### src/rtl/fetch_decode_unit.sv
// Instruction-side controller for the 4-bit processor: fetches from the
// combinational ROM, decodes the 8-bit word and issues one-cycle strobes.
module fetch_decode_unit #(
  parameter logic [3:0] RESET_PC      = 4'd1,
  parameter bit         HALT_ON_STORE = 1'b1
) (
  input  logic       clk,
  input  logic       reset,
  input  logic       Run,
  input  logic [7:0] Instruction,
  output logic [3:0] ProgramCounter,
  output logic       RegWrite,
  output logic [1:0] WriteAddr,
  output logic [1:0] ReadAddrA,
  output logic [1:0] ReadAddrB,
  output logic [3:0] Immediate,
  output logic [1:0] WriteSel,
  output logic [1:0] AluOp,
  output logic       StoreEn,
  output logic       Halted,
  output logic [1:0] State
);

  typedef enum logic [1:0] {
    S_FETCH   = 2'b00,
    S_DECODE  = 2'b01,
    S_EXECUTE = 2'b10,
    S_HALT    = 2'b11
  } state_e;

  typedef enum logic [1:0] {
    OP_LOAD  = 2'b00,
    OP_STORE = 2'b01,
    OP_MOVE  = 2'b10,
    OP_ALU   = 2'b11
  } opcode_e;

  typedef enum logic [1:0] {
    WSEL_IMM  = 2'b00,
    WSEL_MOVE = 2'b01,
    WSEL_ALU  = 2'b10
  } wsel_e;

  typedef struct packed {
    logic [1:0] write_addr;
    logic [1:0] read_addr_a;
    logic [1:0] read_addr_b;
    logic [3:0] immediate;
    wsel_e      write_sel;
    logic [1:0] alu_op;
  } fields_t;

  state_e     state;
  state_e     state_next;
  logic [3:0] pc;
  logic [7:0] ir;
  opcode_e    opcode;
  fields_t    fields_dec;
  fields_t    fields_q;

  assign opcode = opcode_e'(ir[7:6]);

  // Field extraction from the latched instruction word.
  always_comb begin
    // NOTE: every always_comb output gets a default first so no path can infer a latch.
    fields_dec             = '0;
    fields_dec.write_addr  = ir[5:4];
    fields_dec.read_addr_a = ir[5:4];
    fields_dec.read_addr_b = ir[3:2];
    fields_dec.immediate   = ir[3:0];
    unique case (opcode)
      OP_LOAD:  fields_dec.write_sel = WSEL_IMM;
      OP_STORE: fields_dec.write_sel = WSEL_IMM;
      OP_MOVE:  fields_dec.write_sel = WSEL_MOVE;
      OP_ALU: begin
        fields_dec.write_sel = WSEL_ALU;
        fields_dec.alu_op    = ir[1:0];
      end
      default:  fields_dec.write_sel = WSEL_IMM;
    endcase
  end

  // State register.
  always_ff @(posedge clk) begin
    // NOTE: sequential state uses non-blocking assignments so every flop samples pre-edge values.
    if (reset) begin
      state <= S_FETCH;
    end else begin
      state <= state_next;
    end
  end

  // Next-state logic; Run only matters while waiting in FETCH.
  always_comb begin
    state_next = state;
    unique case (state)
      S_FETCH:   state_next = Run ? S_DECODE : S_FETCH;
      S_DECODE:  state_next = S_EXECUTE;
      S_EXECUTE: state_next = (HALT_ON_STORE && opcode == OP_STORE) ? S_HALT : S_FETCH;
      S_HALT:    state_next = S_HALT;
      default:   state_next = S_FETCH;
    endcase
  end

  // Datapath registers: PC, instruction register and the held decode fields.
  always_ff @(posedge clk) begin
    if (reset) begin
      pc       <= RESET_PC;
      ir       <= 8'h00;
      fields_q <= '0;
    end else begin
      if (state == S_FETCH && Run) begin
        ir <= Instruction;
      end
      if (state == S_DECODE) begin
        fields_q <= fields_dec;
      end
      if (state == S_EXECUTE) begin
        pc <= pc + 4'd1;
      end
    end
  end

  // Strobes are decoded from state so they can only ever fire in EXECUTE.
  always_comb begin
    RegWrite = 1'b0;
    StoreEn  = 1'b0;
    Halted   = 1'b0;
    unique case (state)
      S_EXECUTE: begin
        RegWrite = (opcode != OP_STORE);
        StoreEn  = (opcode == OP_STORE);
      end
      S_HALT:  Halted = 1'b1;
      default: ;
    endcase
  end

  assign ProgramCounter = pc;
  assign State          = state;
  assign WriteAddr      = fields_q.write_addr;
  assign ReadAddrA      = fields_q.read_addr_a;
  assign ReadAddrB      = fields_q.read_addr_b;
  assign Immediate      = fields_q.immediate;
  assign WriteSel       = fields_q.write_sel;
  assign AluOp          = fields_q.alu_op;

endmodule
### config.mk
export PLATFORM = asap7
export DESIGN_NAME = fetch_decode_unit
export DESIGN_NICKNAME = d
export VERILOG_FILES = /design/src/rtl/fetch_decode_unit.sv
export SDC_FILE = /design/constraint.sdc
export NUM_CORES = 1
export LEC_CHECK = 0
export BUFFER_PORTS_ARGS = -buffer_cell BUFx3_ASAP7_75t_R
export CORE_MARGIN = 1
export CORE_UTILIZATION = 40
export CORNER = BC
export DETAILED_ROUTE_END_ITERATION = 12
export SETUP_SLACK_MARGIN = 10.0
export SYNTH_ARGS = -nofsm -noshare
export SYNTH_HDL_FRONTEND = slang
export SYNTH_SLANG_ARGS = --single-unit
### constraint.sdc
# times in ps, capacitances in fF
create_clock -name clk -period 330 [get_ports clk]
set_input_delay 33 -clock clk [delete_from_list [all_inputs] [get_ports clk]]
set_output_delay 33 -clock clk [all_outputs]
set_load 0.5 [all_outputs]
==> results of run 1 <==
[worst max-delay path, delay by kind of cell, from the launching register on]
family / cells / cell delay, ps
simple gates: 2 / 77
buf+inv: 1 / 12
compound gates: 1 / 22
flops: 1 / 71
[through the flow]
step           setup WS, ps  power (mW)
2_1_floorplan         175.2      0.1647
3_3_place_gp          141.0      0.1743
3_5_place_dp          137.9      0.1746
4_1_cts               137.8      0.2157
5_1_grt               130.4      0.2206
6_report              136.9      0.2143
[state kept, by name, summed over array words and instances, names as in the netlist]
register,cells
ReadAddrA,2
Immediate,2
ir,8
State,2
ProgramCounter,4
AluOp,2
ReadAddrB,2
WriteSel,2
[path summary, 6_finish.rpt]
kind / end / slack (ps) / depth (start not counted)
hold / removal: WriteSel[0]$_SDFFE_PP0P_ / 7 / 2
setup / recovery: ir[6]$_SDFFE_PP0P_ / 137 / 4
setup reg to reg: ir[6]$_SDFFE_PP0P_ / 137 / 4
hold reg to reg: WriteSel[1]$_SDFFE_PP0P_ / 37 / 1
[cell usage after synthesis]
library cell  number
AND2x2             3
AND3x1             4
AND4x1             1
AND5x1             1
AO21x1             5
AOI211x1           4
AOI21x1            3
BUFx12f            1
BUFx2              6
BUFx6f             3
DFFHQNx1          24
INVx1             17
INVx5              1
INVx6              1
NAND2x1           14
NOR2x1             1
NOR3x1             1
OA211x2           12
OA21x2             2
OR2x2              1
OR3x1              3
XNOR2x2            2
[kinds of logic after synthesis]
family | after synthesis
simple gates | 29
buf+inv | 29
compound gates | 26
flops | 24
xor+xnor | 2
[power by group through the flow]
stage / Clock (mW) / Sequential, mW / Combinational [mW]
floorplan: 0 / 0.130 / 0.0348
global placement: 0 / 0.132 / 0.0422
detailed placement: 0 / 0.132 / 0.0425
CTS: 0.0452 / 0.128 / 0.0427
global route: 0.0475 / 0.128 / 0.0446
finish: 0.0444 / 0.128 / 0.0421
[routing by layer]
| layer | up-vias | track usage, % | routed length (um) |
|---|---|---|---|
| M4 | 27 | 1.858 | 15 |
| M1 | 408 | - | - |
| M2 | 504 | 11.30 | 102 |
| M6 | 0 | 0 | 0 |
| M7 | - | 0 | 0 |
| M3 | 43 | 8.681 | 113 |
| M5 | 0 | 3.314 | 18 |
[final cells by class]
| type | count | area [um^2] | share of cell area (%) |
|---|---|---|---|
| Sequential cell | 24 | 6.998 | 38.00 |
| Inverter | 19 | 0.9623 | 5.226 |
| Timing Repair Buffer | 33 | 2.887 | 15.68 |
| Clock buffer | 3 | 0.2187 | 1.188 |
| Tap cell | 44 | 1.283 | 6.968 |
| Multi-Input combinational cell | 57 | 6.065 | 32.94 |
==> summary.md, run 1 <==
| Metric | Value |
|---|---|
| Remaining global-route overflow | `0` |
| WHS | `6.524 ps` |
| Htree depth | `1` |
| Worst path cell trace | `INVx6, OR3x1, NAND2x1, OA211x2` |
| Leading area contributor after synthesis | `DFFHQNx1` |
| Setup bufs post-CTS | `0` |
| Worst path slowest cell | `DFFHQNx1` |
| Post-Layout Cell Count | `180` |
| Fill count | `190` |
| Worst VDD drop | `2508 uV` |
| Design area | `18.41 um^2` |
| Later-pin clock latency in the skew report | `36 ps` |
| Run status | `finished clean` |
| Vias in the first global route | `965` |
| Post-synthesis xor/xnor area fraction | `2.115%` |
| Drt wl/cell | `1.383 um` |
| Synth Warn # | `1` |
| Crit path kind | `reg2reg` |
| Commonest cells after routing, fill and taps aside | `BUFx3, DFFHQNx1, INVx1` |
| Detailed-router iteration count before antenna repair | `2` |
| Drt drc | `0` |
| Slew Limit Fails | `0` |
| Post-layout minimum cycle time | `193.1 ps` |
| Psw | `57.53 uW` |
| CP Capture Type | `register` |
| Std cell rows | `22` |
| Top cell type's share of synthesized area | `46.15%` |
| RR Startpoint | `State[1]$_SDFF_PP0_` |
| Internal power | `156.8 uW` |
| Endpoints failing setup | `0` |
| Simple-gate share of the synthesized area | `17.50%` |
| PortBufs | `33` |
| Max Cap Viol | `0` |
| Leakage | `11.23 nW` |
| Post-synthesis adder-cell area fraction | `0%` |
| Clock skew | `3.171 ps` |
| Final worst path period share | `58.50%` |
| Clock slew at reported path FFs | `27 ps` |
| Routability cong. | `0.4625` |
| Vias | `982` |
| Clock sinks | `24` |
| Die width | `8.156 um` |
| Syn_area_per_cell | `0.1378 um^2` |
| Core area | `36.25 um^2` |
| Net Sw Frac | `26.84%` |
| RSZ-0062 raised after global routing | `false` |
| Synth Instances | `110` |
| Largest net degree at the start of global routing | `18` |
| Netlist cell types | `22` |
| TritonCTS clock tree | `built` |
| Setup TNS | `0 ps` |
| Max Fclk | `5180 MHz` |
| GRT Total Usage | `5.066%` |
| Combinational Power Share | `19.7%` |
| Area contributors post-synth | `DFFHQNx1, OA211x2, NAND2x1, INVx1, AOI211x1` |
| Fraction of layout cells with a size suffix above 1 | `42.65%` |
| Crit Path Max Fanout | `17` |
| Crit path from | `State[1]$_SDFF_PP0_` |
| Final net count | `149` |
| Initial Util | `41.83%` |
| Hold-fix buffers at CTS | `0` |
| Num CTS Buffers | `3` |
| Post-Syn Area | `15.16 um^2` |
| Largest family of logic cells by synthesized area | `compound AO/OA/AOI/OAI gates` |
| #FFs+latches synth | `24` |
| Vias per cell | `5.456` |
| Share of power burned in registers | `59.6%` |
| Startpoint types | `register` |
| Final Hold Viols | `0` |
| Inst Count DP | `177` |
| Die footprint | `66.52 um^2` |
| Power share of the clock group | `20.7%` |
| Iter 0 DRT Violations | `36` |
| First-pass GRT wire length | `428 um` |
| Placed Area | `18.20 um^2` |
| Commonest non-fill, non-tap cell in the layout | `BUFx3` |
| Post-synthesis net count | `121` |
| Measured slew at the worst slew-check pin | `104.0 ps` |
| Antenna viol nets, final | `0` |
| Area delta synth->final | `21.44%` |
| Routed WL | `249 um` |
| Hold_sp | `reset` |
| CTS Buffer Depth | `2` |
| Final Util | `50.80%` |
| I/O pins | `34` |
| PD cells | `11640 nW/um^2` |
| Die H | `8.156 um` |
| DP HPWL | `195.2 um` |
| Crit-path max cell delay | `71 ps` |
| Compound-Gate Fraction of Synth Area | `20.38%` |
| # diodes | `0` |
| Worst Path Required | `358 ps` |
| Max-Slew Margin vs Limit | `67.49%` |
| Hold Path Class | `in2reg` |
| Worst path arrival time | `221 ps` |
| Clock Tree Root | `BUFx2` |
| Part of the Yosys area used for sequential elements | `46.15%` |
| Post_cts resized | `0` |
Note: power is estimated with default switching activity, not from simulation.
==> run 2: changes to the inputs <==
--- a/config.mk
+++ b/config.mk
@@ -10,6 +10,7 @@
 export CORE_UTILIZATION = 40
 export CORNER = BC
 export DETAILED_ROUTE_END_ITERATION = 12
+export PLACE_DENSITY = 0.67
 export SETUP_SLACK_MARGIN = 10.0
 export SYNTH_ARGS = -nofsm -noshare
 export SYNTH_HDL_FRONTEND = slang
==> constraint.sdc (replaced) <==
# times in ps, capacitances in fF
create_clock -name clk -period 170 [get_ports clk]
set_input_delay 17 -clock clk [delete_from_list [all_inputs] [get_ports clk]]
set_output_delay 17 -clock clk [all_outputs]
set_load 0.5 [all_outputs]
==> summary.md, run 2 (synthesis gave the netlist of run 1 again) <==
| Metric | Value |
|---|---|
| Run status | `finished clean (unchanged)` |
| Clock Tree Root | `BUFx2 (unchanged)` |
| Die footprint | `66.52 um^2 (unchanged)` |
| Std cell rows | `22 (unchanged)` |
| Crit Path Max Fanout | `17 (unchanged)` |
| Worst Path Required | `198 ps (was 358 ps)` |
| Commonest non-fill, non-tap cell in the layout | `BUFx3 (unchanged)` |
| Max Cap Viol | `0 (unchanged)` |
| Clock sinks | `24 (unchanged)` |
| Max-Slew Margin vs Limit | `81.31% (was 67.49%)` |
| Vias per cell | `5.388 (was 5.456)` |
| Crit path kind | `reg2reg (unchanged)` |
| Worst path arrival time | `183 ps (was 221 ps)` |
| Commonest cells after routing, fill and taps aside | `BUFx3, DFFHQNx1, INVx1 (unchanged)` |
| Later-pin clock latency in the skew report | `35 ps (was 36 ps)` |
| Post-layout minimum cycle time | `154.7 ps (was 193.1 ps)` |
| Die H | `8.156 um (unchanged)` |
| Endpoints failing setup | `0 (unchanged)` |
| Drt drc | `0 (unchanged)` |
| Hold Path Class | `in2reg (unchanged)` |
| PD cells | `21550 nW/um^2 (was 11640 nW/um^2)` |
| Fraction of layout cells with a size suffix above 1 | `50.66% (was 42.65%)` |
| Routed WL | `250 um (was 249 um)` |
| Iter 0 DRT Violations | `58 (was 36)` |
| # diodes | `0 (unchanged)` |
| Num CTS Buffers | `3 (unchanged)` |
| Startpoint types | `register (unchanged)` |
| Detailed-router iteration count before antenna repair | `2 (unchanged)` |
| Max FFs per register | `8 (unchanged)` |
| Post-Layout Cell Count | `196 (was 180)` |
| Remaining global-route overflow | `0 (unchanged)` |
| CTS Buffer Depth | `2 (unchanged)` |
| Area delta synth->final | `30.87% (was 21.44%)` |
| Biggest register | `ir (unchanged)` |
| Vias in the first global route | `1011 (was 965)` |
| Htree depth | `1 (unchanged)` |
| Core area | `36.25 um^2 (unchanged)` |
| PortBufs | `33 (unchanged)` |
| First-pass GRT wire length | `419 um (was 428 um)` |
| Final WS setup | `15.29 ps (was 136.9 ps)` |
| TritonCTS clock tree | `built (unchanged)` |
| Dpl ws | `15.53 ps (was 137.9 ps)` |
| Worst path slowest cell | `DFFHQNx2 (was DFFHQNx1)` |
| Worst path cell trace | `BUFx6f, INVx5, OR3x1, BUFx6f, NAND2x1, OA211x2 (was INVx6, OR3x1, NAND2x1, OA211x2)` |
| Measured slew at the worst slew-check pin | `59.80 ps (was 104.0 ps)` |
| Routability cong. | `0.4600 (was 0.4625)` |
| Most frequent CP cell | `BUFx6f` |
| R2R Setup Slk | `15 ps (was 137 ps)` |
| Final Hold Viols | `0 (unchanged)` |
| Vias | `1056 (was 982)` |
| WHS | `2.458 ps (was 6.524 ps)` |
| Placed Area | `18.60 um^2 (was 18.20 um^2)` |
| Max Fclk | `6464 MHz (was 5180 MHz)` |
| Inst Count DP | `181 (was 177)` |
| Clock slew at reported path FFs | `27 ps (about the same)` |
| Largest net degree at the start of global routing | `18 (unchanged)` |
| I/O pins | `34 (unchanged)` |
| Setup TNS | `0 ps (unchanged)` |
| Final worst path period share | `91.00% (was 58.50%)` |
| Worst VDD drop | `6411 uV (was 2508 uV)` |
| Leakage | `12.64 nW (was 11.23 nW)` |
| CP Capture Type | `register (unchanged)` |
| Drt wl/cell | `1.276 um (was 1.383 um)` |
| GRT Total Usage | `4.914% (was 5.066%)` |
| DP HPWL | `195.8 um (was 195.2 um)` |
| Clock skew | `2.573 ps (was 3.171 ps)` |
| Final net count | `165 (was 149)` |
| Slew Limit Fails | `0 (unchanged)` |
| Antenna viol nets, final | `0 (unchanged)` |
| RSZ-0062 raised after global routing | `false (unchanged)` |
| Initial Util | `41.83% (unchanged)` |
| Crit-path max cell delay | `49 ps (was 71 ps)` |
| Die width | `8.156 um (unchanged)` |
| Design area | `19.84 um^2 (was 18.41 um^2)` |
==> run 2: cell types whose count changed in the layout (fill, tap and decap cells not counted), sizes merged <==
cell  previous run  this run
BUF             36        52
==> run 2: repair_timing <==
action | 4_1_cts | 5_1_grt
setup buffers | 1 | 2
hold buffers | 9 | 0
cloned | 0 | 0
hold endpoints to repair | 14 | 0
setup endpoints to repair | 2 | 2
pin swaps | 0 | 0
resized for setup | 1 | 2
==> run 2: path summary, 6_finish.rpt <==
kind                       startpoint                       end  cells after the start
max               State[0]$_SDFF_PP0_        ir[3]$_SDFFE_PP0P_                      6
max reg2reg       State[0]$_SDFF_PP0_        ir[3]$_SDFFE_PP0P_                      6
min                             reset  WriteSel[0]$_SDFFE_PP0P_                      3
min reg2reg  WriteSel[1]$_SDFFE_PP0P_  WriteSel[1]$_SDFFE_PP0P_                      1
==> run 2: metal layers <==
metal / vias up / wire [um] / global-route usage [%] / share of wire [%]
M1: 440 / - / - / -
M2: 536 / 99 / 10.20 / 40
M3: 55 / 118 / 9.544 / 47
M4: 25 / 14 / 1.176 / 5.6
M5: 0 / 18 / 3.249 / 7.2
M6: 0 / 0 / 0 / 0
M7: - / 0 / 0 / 0
==> run 2: final cells by class <==
cell class              instances  area [um^2]
fillers                       187        16.40
flip-flops and latches         24        7.028
multi-input cells              57        6.065
repair buffers                 49        4.272
well taps                      44        1.283
inverters                      19       0.9769
clock buffers                   3       0.2187
==> run 2: metrics by stage <==
| step | utilization [%] | power, mW |
|---|---|---|
| floorplan | - | 0.3196 |
| global placement | 51.33 | 0.3424 |
| detailed placement | 51.33 | 0.3432 |
| CTS | 54.02 | 0.4285 |
| global route | 54.75 | 0.4407 |
| finish | 54.75 | 0.4276 |
==> run 2: worst max-delay path: cells and delay by family (launching register included) <==
family,cells,cell delay [ps]
AOI/OAI and AO/OA,1,20
and+or+nand+nor,2,32
buffers and inverters,3,40
DFF,1,49
==> run 2: where the power goes <==
group | internal (mW) | switching (mW)
sequential | 0.234 | 0.0118
clock | 0.0243 | 0.0599
combinational | 0.0561 | 0.0412
==> run 3: changes to the inputs <==
--- a/config.mk
+++ b/config.mk
@@ -10,6 +10,7 @@
 export CORE_UTILIZATION = 40
 export CORNER = BC
 export DETAILED_ROUTE_END_ITERATION = 12
+export MAX_ROUTING_LAYER = M5
 export PLACE_DENSITY = 0.67
 export SETUP_SLACK_MARGIN = 10.0
 export SYNTH_ARGS = -nofsm -noshare
==> summary.md, run 3 (synthesis gave the netlist of run 1 again) <==
| Metric | Value |
|---|---|
| Crit-path max cell delay | `49 ps (about the same)` |
| Routability cong. | `0.5049 (was 0.4600)` |
| First-pass GRT wire length | `420 um (was 419 um)` |
| Multi-input logic area | `6.065 um^2 (unchanged)` |
| Internal power | `314.6 uW (was 314.7 uW)` |
| Final net count | `165 (unchanged)` |
| Startpoint types | `register (unchanged)` |
| Fill count | `187 (unchanged)` |
| Crit path from | `State[0]$_SDFF_PP0_ (unchanged)` |
| CP endpoint | `ir[3]$_SDFFE_PP0P_ (unchanged)` |
| Area delta synth->final | `30.87% (unchanged)` |
| Vias per cell | `5.383 (was 5.388)` |
| Max Fclk | `6463 MHz (was 6464 MHz)` |
| Slew Limit Fails | `0 (unchanged)` |
| Worst VDD drop | `6410 uV (was 6411 uV)` |
| Worst path cell trace | `BUFx6f, INVx5, OR3x1, BUFx6f, NAND2x1, OA211x2 (unchanged)` |
| Setup TNS | `0 ps (unchanged)` |
| Post-Layout Cell Count | `196 (unchanged)` |
| Core area | `36.25 um^2 (unchanged)` |
| Most frequent CP cell | `BUFx6f (unchanged)` |
| Remaining global-route overflow | `0 (unchanged)` |
| PD cells | `21530 nW/um^2 (was 21550 nW/um^2)` |
| Combinational Power Share | `22.8% (about the same)` |
| Clock slew at reported path FFs | `27 ps (about the same)` |
| Htree depth | `1 (unchanged)` |
| Clock skew | `2.567 ps (was 2.573 ps)` |
| Crit Path Max Fanout | `17 (unchanged)` |
| Cell depth of the worst flop-to-flop path | `6 (unchanged)` |
| R2R Setup Slk | `15 ps (about the same)` |
| Commonest non-fill, non-tap cell in the layout | `BUFx3 (unchanged)` |
| Worst path slowest cell | `DFFHQNx2 (unchanged)` |
| TritonCTS clock tree | `built (unchanged)` |
| Drt wl/cell | `1.270 um (was 1.276 um)` |
| Final Hold Viols | `0 (unchanged)` |
| Measured slew at the worst slew-check pin | `58.67 ps (was 59.80 ps)` |
| GRT Total Usage | `6.408% (was 4.914%)` |
| Endpoints failing setup | `0 (unchanged)` |
| Clock sinks | `24 (unchanged)` |
| Final Power | `427.2 uW (was 427.6 uW)` |
| Std cell rows | `22 (unchanged)` |
| Sequential cell area | `7.028 um^2 (unchanged)` |
| Num CTS Buffers | `3 (unchanged)` |
| Biggest register | `ir (unchanged)` |
| Die footprint | `66.52 um^2 (unchanged)` |
| Hold Path Class | `in2reg (unchanged)` |
| Inst Count DP | `181 (unchanged)` |
| Power share of the clock group | `19.6% (was 19.7%)` |
| Max-Slew Margin vs Limit | `81.66% (was 81.31%)` |
| R2r endpoint | `ir[3]$_SDFFE_PP0P_ (unchanged)` |
| RR Startpoint | `State[0]$_SDFF_PP0_ (unchanged)` |
| Vias | `1055 (was 1056)` |
| Commonest cells after routing, fill and taps aside | `BUFx3, DFFHQNx1, INVx1 (unchanged)` |
| RSZ-0062 raised after global routing | `false (unchanged)` |
| Crit path kind | `reg2reg (unchanged)` |
| Vias in the first global route | `1007 (was 1011)` |
| Iter 0 DRT Violations | `55 (was 58)` |
| Share of power burned in registers | `57.6% (was 57.5%)` |
| Run status | `finished clean (unchanged)` |
| WHS | `2.534 ps (was 2.458 ps)` |
| Largest net degree at the start of global routing | `18 (unchanged)` |
| Max FFs per register | `8 (unchanged)` |
| Clock Tree Root | `BUFx2 (unchanged)` |
| Routed WL | `249 um (was 250 um)` |
| Final worst path period share | `91.02% (was 91.00%)` |
| Leakage | `12.64 nW (unchanged)` |
| Antenna viol nets, final | `0 (unchanged)` |
| Psw | `112.6 uW (was 112.9 uW)` |
| Die H | `8.156 um (unchanged)` |
| Post-layout minimum cycle time | `154.7 ps (about the same)` |
| # diodes | `0 (unchanged)` |
| DP HPWL | `195.8 um (unchanged)` |
| Later-pin clock latency in the skew report | `35 ps (about the same)` |
| I/O pins | `34 (unchanged)` |
| Detailed-router iteration count before antenna repair | `2 (unchanged)` |
| Hold_sp | `reset (unchanged)` |
| Drt drc | `0 (unchanged)` |
| Initial Util | `41.83% (unchanged)` |
| Max Cap Viol | `0 (unchanged)` |
| CTS Buffer Depth | `2 (unchanged)` |
| Die width | `8.156 um (unchanged)` |
| PortBufs | `33 (unchanged)` |
| Worst path arrival time | `183 ps (about the same)` |
| CP Capture Type | `register (unchanged)` |
| Worst Path Required | `198 ps (about the same)` |
| Fraction of layout cells with a size suffix above 1 | `50.66% (unchanged)` |
| Net Sw Frac | `26.35% (was 26.40%)` |
-- run 3: worst min-delay path by stage --
stage	endpoint	slack, ps	depth (start not counted)
global route	WriteSel[0]$_SDFFE_PP0P_	1	3
floorplan	ir[0]$_SDFFE_PP0P_	28	1
global placement	WriteSel[0]$_SDFFE_PP0P_	31	2
CTS	WriteSel[0]$_SDFFE_PP0P_	1	3
finish	WriteSel[0]$_SDFFE_PP0P_	3	3
detailed placement	WriteSel[0]$_SDFFE_PP0P_	31	2
-- run 3: stage by stage --
step | utilization, % | cell area, um^2 | setup slack, ps
after global routing | 54.75 | 19.84 | 10.08
after detailed placement | 51.33 | 18.60 | 15.47
final | 54.75 | 19.84 | 15.26
after floorplan | - | 15.16 | 15.21
after CTS | 54.02 | 19.58 | 6.629
after global placement | 51.33 | 18.60 | 18.08
-- run 3: area by class of cell --
class	count	area share, %
flip-flops and latches	24	35.42
multi-input cells	57	30.57
repair buffers	49	21.53
well taps	44	6.466
inverters	19	4.923
clock buffers	3	1.102
-- run 3: power groups by stage --
stage                     combinational [mW]  clock, mW  sequential, mW
after floorplan                       0.0676          0           0.252
after global placement                0.0874          0           0.255
after detailed placement              0.0883          0           0.255
after CTS                             0.0947     0.0872           0.247
after global routing                   0.102     0.0914           0.247
final                                 0.0973     0.0839           0.246
-- run 3: critical path: cells and delay by family (launching register included) --
family	cells	cell delay (ps)
buffers and inverters	3	40
AOI/OAI and AO/OA	1	20
and+or+nand+nor	2	32
DFF	1	49
-- run 3: what timing repair did --
action,in CTS,in global routing
gates cloned,0,0
gates resized for setup,1,2
endpoints found under the hold margin,14,0
hold buffers,9,0
endpoints found under the setup margin,2,2
setup buffers,1,2
-- run 3: layer usage --
metal / GRT usage (%) / up-vias / wire (um)
M7: - / - / 0
M1: - / 440 / -
M4: 1.115 / 25 / 13
M5: 3.314 / 0 / 18
M2: 10.26 / 535 / 100
M3: 9.496 / 55 / 117
M6: - / 0 / 0
